<file path="config.mk">
export PLATFORM = asap7
export DESIGN_NAME = branch_sequencer
export DESIGN_NICKNAME = d
export VERILOG_FILES = /design/src/rtl/branch_sequencer.sv
export SDC_FILE = /design/constraint.sdc
export NUM_CORES = 1
export LEC_CHECK = 0
export BUFFER_PORTS_ARGS = -buffer_cell BUFx4_ASAP7_75t_R
export CAP_MARGIN = 10
export CORE_MARGIN = 0.5
export CORE_UTILIZATION = 63
export CORNER = TC
export CTS_BUF_LIST = BUFx2_ASAP7_75t_R BUFx4_ASAP7_75t_R BUFx8_ASAP7_75t_R
export CTS_CLUSTER_DIAMETER = 20
export DETAILED_ROUTE_END_ITERATION = 8
export PLACE_DENSITY_LB_ADDON = 0.15
export SYNTH_ARGS = -nofsm -noshare
export SYNTH_HDL_FRONTEND = slang
export SYNTH_SLANG_ARGS = --single-unit
</file>
<file path="constraint.sdc">
# times in ps, capacitances in fF
create_clock -name clock -period 430 [get_ports clock]
set_input_delay 107.5 -clock clock [delete_from_list [all_inputs] [get_ports clock]]
set_output_delay 107.5 -clock clock [all_outputs]
set_load 5 [all_outputs]
</file>
<file path="src/rtl/branch_sequencer.sv">
// Fetch-PC sequencer: owns the fetch PC, resolves decode-stage branches, drives
// the pipeline flush, handles halt/resume and keeps a circular return-address stack.
module branch_sequencer #(
    parameter int ADDR_W = 12,
    parameter int RAS_DEPTH = 16,
    parameter logic [ADDR_W-1:0] RESET_PC = {ADDR_W{1'b0}},
    localparam int CNT_W = $clog2(RAS_DEPTH + 1)
) (
    input  logic              clock,
    input  logic              reset,
    input  logic              stall,
    input  logic [ADDR_W-1:0] id_pc,
    input  logic [2:0]        id_kind,
    input  logic [1:0]        id_cond,
    input  logic [7:0]        id_disp,
    input  logic [3:0]        szcv,
    input  logic              halt_req,
    input  logic              resume,
    output logic [ADDR_W-1:0] fetch_pc,
    output logic              flush,
    output logic              halted,
    output logic [CNT_W-1:0]  ras_count,
    output logic              ras_overflow,
    output logic              ras_underflow
);

    localparam int PTR_W = $clog2(RAS_DEPTH);

    localparam logic [1:0] ST_RUN    = 2'd0;
    localparam logic [1:0] ST_FLUSH  = 2'd1;
    localparam logic [1:0] ST_HALTED = 2'd2;

    localparam logic [2:0] K_B     = 3'd1;
    localparam logic [2:0] K_BCOND = 3'd2;
    localparam logic [2:0] K_BAL   = 3'd3;
    localparam logic [2:0] K_BR    = 3'd4;

    logic [1:0]        state_r, state_nxt_s;
    logic [ADDR_W-1:0] fetch_pc_r, pc_nxt_s;
    logic [PTR_W-1:0]  wp_r, wp_inc_s, wp_dec_s;
    logic [CNT_W-1:0]  ras_count_r;
    logic              ras_overflow_r, ras_underflow_r;
    logic [ADDR_W-1:0] ras_mem_r [RAS_DEPTH];

    logic [ADDR_W-1:0] target_s, link_s;
    logic              cond_true_s, taken_s, br_empty_s, ras_full_s;
    logic              push_s, pop_s, unf_set_s;
    logic              flag_s, flag_z, flag_v;
    logic              carry_unused_s;

    assign flag_s         = szcv[3];
    assign flag_z         = szcv[2];
    assign flag_v         = szcv[0];
    assign carry_unused_s = szcv[1];

    assign target_s   = id_pc + ADDR_W'($signed(id_disp));
    assign link_s     = id_pc + ADDR_W'(1);
    assign ras_full_s = (ras_count_r == CNT_W'(RAS_DEPTH));
    assign br_empty_s = (id_kind == K_BR) && (ras_count_r == {CNT_W{1'b0}});
    // Pointer wrap is explicit so non-power-of-two depths stay circular.
    assign wp_inc_s   = (wp_r == PTR_W'(RAS_DEPTH - 1)) ? {PTR_W{1'b0}} : wp_r + PTR_W'(1);
    assign wp_dec_s   = (wp_r == {PTR_W{1'b0}}) ? PTR_W'(RAS_DEPTH - 1) : wp_r - PTR_W'(1);

    // Condition evaluation for Bcond.
    always_comb begin
        case (id_cond)
            2'd0:    cond_true_s = flag_z;
            2'd1:    cond_true_s = flag_s ^ flag_v;
            2'd2:    cond_true_s = flag_z | (flag_s ^ flag_v);
            2'd3:    cond_true_s = ~flag_z;
            default: cond_true_s = 1'b0;
        endcase
    end

    // Branch-taken decode; BR only redirects when the RAS has an entry.
    always_comb begin
        case (id_kind)
            K_B:     taken_s = 1'b1;
            K_BCOND: taken_s = cond_true_s;
            K_BAL:   taken_s = 1'b1;
            K_BR:    taken_s = (ras_count_r != {CNT_W{1'b0}});
            default: taken_s = 1'b0;
        endcase
    end

    // Next-state, next-PC and RAS command selection.
    always_comb begin
        state_nxt_s = state_r;
        pc_nxt_s    = fetch_pc_r;
        push_s      = 1'b0;
        pop_s       = 1'b0;
        unf_set_s   = 1'b0;
        case (state_r)
            ST_RUN: begin
                if (stall) begin
                    state_nxt_s = ST_RUN;
                end else if (br_empty_s) begin
                    unf_set_s   = 1'b1;
                    state_nxt_s = ST_HALTED;
                end else if (taken_s) begin
                    push_s      = (id_kind == K_BAL);
                    pop_s       = (id_kind == K_BR);
                    pc_nxt_s    = (id_kind == K_BR) ? ras_mem_r[wp_dec_s] : target_s;
                    state_nxt_s = ST_FLUSH;
                end else if (halt_req) begin
                    state_nxt_s = ST_HALTED;
                end else begin
                    pc_nxt_s = fetch_pc_r + ADDR_W'(1);
                end
            end
            ST_FLUSH: begin
                if (stall) begin
                    state_nxt_s = ST_FLUSH;
                end else begin
                    pc_nxt_s    = fetch_pc_r + ADDR_W'(1);
                    state_nxt_s = ST_RUN;
                end
            end
            ST_HALTED: begin
                if (resume) begin
                    state_nxt_s = ST_RUN;
                end else begin
                    state_nxt_s = ST_HALTED;
                end
            end
            default: begin
                state_nxt_s = ST_RUN;
            end
        endcase
    end

    // State, PC, RAS bookkeeping and sticky flags.
    always_ff @(posedge clock or posedge reset) begin
        if (reset) begin
            state_r         <= ST_RUN;
            fetch_pc_r      <= RESET_PC;
            wp_r            <= {PTR_W{1'b0}};
            ras_count_r     <= {CNT_W{1'b0}};
            ras_overflow_r  <= 1'b0;
            ras_underflow_r <= 1'b0;
        end else begin
            state_r    <= state_nxt_s;
            fetch_pc_r <= pc_nxt_s;
            if (unf_set_s) begin
                ras_underflow_r <= 1'b1;
            end
            if (push_s) begin
                wp_r <= wp_inc_s;
                if (ras_full_s) begin
                    ras_overflow_r <= 1'b1;
                end else begin
                    ras_count_r <= ras_count_r + CNT_W'(1);
                end
            end else if (pop_s) begin
                wp_r        <= wp_dec_s;
                ras_count_r <= ras_count_r - CNT_W'(1);
            end
        end
    end

    // RAS storage; contents are don't-care after reset.
    always_ff @(posedge clock) begin
        if (push_s) begin
            ras_mem_r[wp_r] <= link_s;
        end
    end

    assign fetch_pc      = fetch_pc_r;
    assign flush         = (state_r == ST_FLUSH);
    assign halted        = (state_r == ST_HALTED);
    assign ras_count     = ras_count_r;
    assign ras_overflow  = ras_overflow_r;
    assign ras_underflow = ras_underflow_r;

endmodule

</file>
==> impl_summary.log, run 1 <==
[metrics] result of the run: finished with violations
[metrics] violations in the final reports: negative setup slack
[metrics] # fillers: 1375
[metrics] cell at the root of the clock tree: BUFx4
[metrics] Leakage Power: 169 nW
[metrics] vias in the first global route: 10127
[metrics] hold violation count in the final report: 0
[metrics] area inside the core boundary: 264 µm²
[metrics] IO Port Bufs: 53
[metrics] final antenna-violating net count: 0
[metrics] aggregate global routing overflow: 0
[metrics] Synth warnings: 1
[metrics] global-route usage over all layers: 0.131
[metrics] relative slew slack: 0.312
[metrics] Total Neg Setup Slack: -5.60 ps
[metrics] Top Layer Used: M5
[metrics] sequential element share of the synthesized area: 0.386
[metrics] Worst Path Class, Setup: reg -> reg
[metrics] y dimension of the die: between 15 and 20 µm
[metrics] fraction of layout instances using a drive strength above 1: 0.384
[metrics] TritonCTS clock tree: done
[metrics] unrepaired setup endpoints after global routing: no
[metrics] Max Fclk: 2300 MHz
[metrics] number of placement rows: 60
[metrics] Period minus WS final: about 440 ps
[metrics] setup skew after layout: 9.96 ps
[metrics] Detail Placement HPWL: 2210 µm
[metrics] number of cells on the worst reg-to-reg path: 7
[metrics] worst skew pair latency: about 100 ps
[metrics] number of nets in the layout: 1385
[metrics] mean routed wirelength per cell: 2.25 µm
[metrics] Yosys top cell by area: DFFHQNx1
[metrics] setup ws final: -5.60 ps
[metrics] detailed router's first-iteration violation count: 259
[metrics] clock-pin slew of the registers on the worst-case setup and hold paths: between 15 and 20 ps
[metrics] number of pins with negative max-slew slack in the final report: 0
[metrics] M4 wire length: 388 µm
[metrics] leading cell types by total area after synthesis: DFFHQNx1, NAND2x1, OA21x2
[metrics] worst supply voltage drop on vdd: 10.0 mV
[metrics] Placer Congestion: 0.559
[metrics] Cell variety after synth: 43
[metrics] cts bufs inserted: 27
[metrics] total wirelength of the detailed-routed design: roughly 3300 µm
[metrics] total power divided by cell area: 14900 nW/µm²
[metrics] post-detailed-route via-to-cell ratio: 7.80
[metrics] starting density of the core: 0.641
[metrics] CP required: 522 ps
[metrics] gate count of the mapped netlist: 1307
[metrics] share of the synthesized area in the top cell type: 0.330
[metrics] crit end category: flop
[metrics] classification of the worst-slack hold path: in -> reg
[metrics] clock tree sinks: approximately 220
[metrics] Main synth FF type: DFFHQNx1
[metrics] Die W: between 15 and 20 µm
[metrics] Hold Buf Count CTS: 0
[metrics] routed wire length on M3: 1580 µm
[metrics] Final setup violation count: 1
[metrics] DR vias: 11561
[metrics] post-CTS setup buffer count: 0
[metrics] Synth Register Bits: about 220
[metrics] Area Overhead vs Synth: 6.33%
[metrics] leading post-synthesis cells by instance count: NAND2x1, OA21x2, DFFHQNx1
[metrics] number of antenna diodes: 0
[metrics] top fanout value on the critical path: 99
[metrics] largest net degree at the start of global routing: 100
[metrics] hold slack final: between 30 and 40 ps
[metrics] async set-reset flop share out of synthesis: 0.115
[metrics] arrival time reported for the critical path endpoint: around 530 ps
[metrics] clk buf depth: 3
[metrics] M2 wire length: 1310 µm
[metrics] Avg Inst Size Synth: 0.130 µm²
[metrics] # IOs: 55
[metrics] number of optimization iterations in the first detailed-route pass: 4
[metrics] most common cell in the netlist: NAND2x1
[metrics] period utilisation layout: 1.01
[metrics] Die Area: 303 µm²
[metrics] Worst Hold Depth: 3
[metrics] wire length of the first global-routing pass: 5150 µm
[metrics] cell area after synthesis: between 150 and 200 µm²
[metrics] H-tree depth reported by CTS: 1
[metrics] MaxCap Viol Count: 0
[metrics] post_cts resized: 0
[metrics] Tightest Pin Transition: 220 ps
[metrics] DRC: 0
[metrics] startpoint kind of the worst setup timing path: flop
==> placed cells by master (no fill, tap or decap), types with 9 or more instances in the layout <==
master	n
BUFx6f	12
OA21x2	204
INVx1	101
TIEHIx1	25
BUFx3	34
NAND2x1	248
BUFx8	29
DFFHQNx1	192
OAI22x1	21
OA211x2	77
OR2x2	11
DFFASRHQNx1	25
NOR2x1	10
OR4x1	9
BUFx4	56
XOR2x2	12
OR3x1	67
BUFx2	11
AND3x1	26
XNOR2x2	26
AO21x1	72
AND2x2	26
==> per-stage QoR <==
| stage | cell area [µm²] | setup WS (ps) | util | std cells | total power, mW |
|---|---|---|---|---|---|
| finish | 180 | -5.60 | 0.682 | 1483 | 2.69 |
| global route | 180 | 9.10 | 0.682 | 1483 | 2.76 |
| CTS | 180 | 24.8 | 0.682 | 1483 | 2.68 |
| detailed placement | 174 | -23.3 | 0.658 | 1438 | 2.22 |
| global placement | 174 | -21.9 | 0.658 | 1438 | 2.21 |
| floorplan | 171 | 14.1 | - | 1331 | 2.06 |
==> final timing paths <==
path / startpoint / slack [ps] / endpoint
worst max-delay path: wp_r[1] / -6 / fetch_pc[9]
worst min-delay path: resume / 36 / state_r[1]
worst max register to register: wp_r[1] / -6 / fetch_pc[9]
worst min register to register: ras_mem_r[1][7] / 55 / ras_mem_r[1][7]
max in group asynchronous: reset / 321 / fetch_pc[4]
min in group asynchronous: reset / 64 / ras_count[0]
==> kinds of logic after synthesis <==
| family | synth area share |
|---|---|
| AND/OR/NAND/NOR | 0.219 |
| AO/OA/AOI/OAI | 0.256 |
| buffers and inverters | 0.0911 |
| flip-flops | 0.386 |
| XOR/XNOR | 0.0380 |
| adder cells (fa/ha/maj) | 0.00869 |
| other | 0.000258 |
==> worst max-delay path, cell delays in order (launching register included) <==
cell,delay [ps]
DFFASRHQNx1,93
BUFx24,49
OA211x2,74
OR3x1,32
AO21x1,21
AND3x1,19
OR4x1,41
AO32x1,31
==> power breakdown <==
part           internal [mW]  total (mW)  switching [mW]
clock                  0.265       0.476           0.210
combinational          0.619        1.20           0.584
sequential             0.877        1.01           0.130
==> registers in the layout, summed over array words and instances (netlist names) <==
name,count
wp_r,4
ras_overflow,1
ras_count,5
fetch_pc,12
state_r,2
ras_mem_r,192
ras_underflow,1
==> per-layer routing <==
metal | GRT usage | vias to the layer above
M7 | 0 | -
M2 | 0.331 | 6384
M3 | 0.258 | 667
M4 | 0.0360 | 56
M6 | 0 | 0
M1 | - | 4454
M5 | 0.0182 | 0
==> final cells by class <==
type                            instances  area [µm²]  area share
Tap cell                              120        3.50      0.0194
Multi-Input combinational cell        871        88.5       0.491
Sequential cell                       217        65.5       0.363
Clock buffer                           43        6.18      0.0343
Tie cell                               25        1.09     0.00607
Inverter                              105        4.69      0.0261
Timing Repair Buffer                  100        10.6      0.0587
Clock inverter                          2       0.175    0.000971
Note: power is estimated with default switching activity, not from simulation.
==> run 2: changes to the inputs <==
- CORE_UTILIZATION: 63 -> 62
- CTS_BUF_LIST: BUFx2_ASAP7_75t_R BUFx4_ASAP7_75t_R BUFx8_ASAP7_75t_R -> BUFx16f_ASAP7_75t_R
- GPL_TIMING_DRIVEN: unset -> 0
==> run 2 against run 1 <==
  * The flow now finishes without violations
  * Setup slack better by 33 ps
  * First-iteration DRC count rose by 7.3%
  * Clock power rose by 6.5%
  * Routed wire length grew 23%
  * Global-route usage up 2.9 points
  * Total power is 4.9% higher
  * Hold slack improved by 17 ps
  * Combinational power up 9%
  * Via count grew 6.5%
==> impl_summary.log, run 2 (same netlist as run 1, synthesis figures left out) <==
[metrics] fraction of power spent switching nets: 0.360 (+0.0164)
[metrics] TritonCTS clock tree: done
[metrics] crit end category: flop
[metrics] total wirelength of the detailed-routed design: 4110 µm (+23%)
[metrics] global-route usage over all layers: 0.160 (+0.0292)
[metrics] Worst Path Class, Setup: in -> reg
[metrics] y dimension of the die: 17.5 µm (+0.76%)
[metrics] number of optimization iterations in the first detailed-route pass: 4 (unchanged)
[metrics] net switching power figure: 1.02 mW (+9.9%)
[metrics] CP max stage cell: XOR2x2
[metrics] startpoint kind of the worst setup timing path: input port
[metrics] CP Capture Point: fetch_pc[11]
[metrics] cell mode on critical path: AO21x1
[metrics] number of pins with negative max-slew slack in the final report: 0 (unchanged)
[metrics] setup skew after layout: 7.03 ps (-2.94 ps)
[metrics] most common cell after layout, fill and taps aside: NAND2x1
[metrics] clock tree sinks: 217 (unchanged)
[metrics] commonest non-fill, non-tap cells in the layout: NAND2x1, OA21x2, DFFHQNx1, INVx1, OA211x2
[metrics] period utilisation layout: 0.936 (-0.0772)
[metrics] Die W: 17.5 µm (+0.76%)
[metrics] largest incremental delay on the critical path: 35 ps (-58 ps)
[metrics] number of antenna diodes: 0 (unchanged)
[metrics] combinational fraction of design power: 0.464 (+0.016)
[metrics] total power divided by cell area: 15200 nW/µm² (+2.0%)
[metrics] detailed router's first-iteration violation count: 278 (+7.3%)
[metrics] arrival time reported for the critical path endpoint: 449 ps (-79 ps)
[metrics] classification of the worst-slack hold path: reg -> reg
[metrics] post-CTS setup buffer count: 0 (unchanged)
[metrics] Crit path max-delay family: adder cells
[metrics] top fanout value on the critical path: 6 (-94%)
[metrics] Max Fclk: 2490 MHz (+8.2%)
[metrics] Area Overhead vs Synth: 9.36%
[metrics] vias in the first global route: 10713 (+5.8%)
[metrics] Worst R2R Setup Slack: 45 ps (+51 ps)
[metrics] mean routed wirelength per cell: 2.69 µm (+20%)
[metrics] Placer Congestion: 0.621 (+11%)
[metrics] Seq pwr share: 0.356 (-0.019)
[metrics] MaxCap Viol Count: 0 (unchanged)
[metrics] part of the power in the clock network: 0.180 (+0.003)
[metrics] Period minus WS final: 402 ps (-33.2 ps)
[metrics] # IOs: 55 (unchanged)
[metrics] area inside the core boundary: 271 µm² (+2.7%)
[metrics] Die Area: 307 µm² (+1.5%)
[metrics] post-detailed-route via-to-cell ratio: 8.07 (+3.5%)
[metrics] cts bufs inserted: 14 (-48%)
[metrics] relative slew slack: 0.320 (+0.00793)
[metrics] clock-pin slew of the registers on the worst-case setup and hold paths: 15 ps (about the same)
[metrics] Int Power: 1.80 mW (+2.3%)
[metrics] unrepaired setup endpoints after global routing: no
[metrics] source of the critical timing path: id_pc[0]
[metrics] wire length of the first global-routing pass: 6040 µm (+17%)
[metrics] IO Port Bufs: 49 (-7.5%)
[metrics] final antenna-violating net count: 0 (unchanged)
[metrics] starting density of the core: 0.625 (-0.0167)
[metrics] result of the run: complete, no violations
[metrics] Reg-to-Reg End: fetch_pc[5]
[metrics] Hold Buf Count CTS: 0 (unchanged)
[metrics] Leakage Power: 179 nW (+5.9%)
[metrics] Detail Placement HPWL: 2950 µm (+34%)
[metrics] worst supply voltage drop on vdd: 10.4 mV (+4.2%)
[metrics] worst skew pair latency: 69 ps (-34 ps)
[metrics] Critical Path Stages: 13 (+6)
[metrics] largest net degree at the start of global routing: 26 (-74%)
[metrics] critical path cell sequence: BUFx4 > AND2x2 > FAx1 > INVx1 > FAx1 > INVx1 > MAJx2 > MAJx2 > OA211x2 > AO21x1 > XOR2x2 > AO21x1 > AO21x1
[metrics] DRC: 0 (unchanged)
[metrics] number of nets in the layout: 1434 (+3.5%)
[metrics] RR Startpoint: wp_r[1]
[metrics] flip-flop count of the largest register after layout: 192 (unchanged)
[metrics] Tightest Pin Transition: 218 ps (-2.54 ps)
[metrics] post_cts resized: 0 (unchanged)
[metrics] final core occ: 0.683 (+0.00114)
[metrics] DR vias: 12315 (+6.5%)
[metrics] aggregate global routing overflow: 0 (unchanged)
[metrics] H-tree depth reported by CTS: 1 (unchanged)
[metrics] cell at the root of the clock tree: BUFx16f
[metrics] Biggest register: ras_mem_r
[metrics] Final setup violation count: 0 (-1)
[metrics] clk buf depth: 3 (unchanged)
[metrics] CP required: 476 ps (-46 ps)
[metrics] fraction of layout instances using a drive strength above 1: 0.401 (+0.0173)
[metrics] number of placement rows: 61 (+1.7%)
[metrics] hold slack final: 52.9 ps (+16.7 ps)
[metrics] number of cells on the worst reg-to-reg path: 10 (+3)
[metrics] hold violation count in the final report: 0 (unchanged)
[metrics] combined buffer and inverter count along the critical path: 3 (+2)
-- run 2: cell count changes in the layout (fill, tap and decap cells not counted), moves of 6 or more --
cell and delta:
BUFx8 -29, BUFx16f +17, BUFx2 +60, BUFx3 -16, BUFx4f +7, BUFx12f +6
BUFx4 -7
-- run 2: metal layers --
layer  routed length (µm)  track usage
M7                      0            0
M4                    561       0.0363
M6                      0            0
M2                   1430        0.384
M3                   2020        0.334
M5                     95       0.0280
-- run 2: worst min path at each step --
| stage | from | to | slack (ps) | depth (start not counted) |
|---|---|---|---|---|
| 6_report | ras_mem_r[1][7] | ras_mem_r[1][7] | 53 | 1 |
| 5_1_grt | ras_mem_r[1][7] | ras_mem_r[1][7] | 56 | 1 |
| 4_1_cts | ras_mem_r[1][7] | ras_mem_r[1][7] | 53 | 1 |
| 3_5_place_dp | ras_mem_r[1][7] | ras_mem_r[1][7] | 53 | 1 |
| 3_3_place_gp | ras_mem_r[1][7] | ras_mem_r[1][7] | 53 | 1 |
| 2_1_floorplan | ras_mem_r[1][7] | ras_mem_r[1][7] | 51 | 1 |
-- run 2: area by class of cell --
cell class	count	area, µm²
Clock inverter	7	0.802
Clock buffer	17	5.45
Tap cell	122	3.56
Multi-Input combinational cell	871	88.5
Inverter	105	4.69
Sequential cell	217	65.5
Fill cell	1442	85.9
Buffer	113	10.7
Tie cell	25	1.09
Timing Repair Buffer	49	5.00
-- run 2: metrics by stage --
step	setup TNS (ps)	cell area (µm²)	setup slack, ps	power (mW)	instances
after floorplan	0	171	14.1	2.06	1331
after global placement	-85.5	179	-36.3	2.30	1502
after detailed placement	-84.0	179	-37.8	2.31	1502
after CTS	0	185	30.6	2.80	1526
after global routing	0	185	20.5	2.88	1526
final	0	185	27.6	2.82	1526
-- run 2: power by group through the flow --
stage	sequential [mW]	clock, mW	combinational, mW
5_1_grt	1.01	0.523	1.34
3_3_place_gp	1.02	0	1.28
6_report	1.00	0.507	1.31
4_1_cts	1.01	0.506	1.29
3_5_place_dp	1.02	0	1.28
2_1_floorplan	1.01	0	1.05
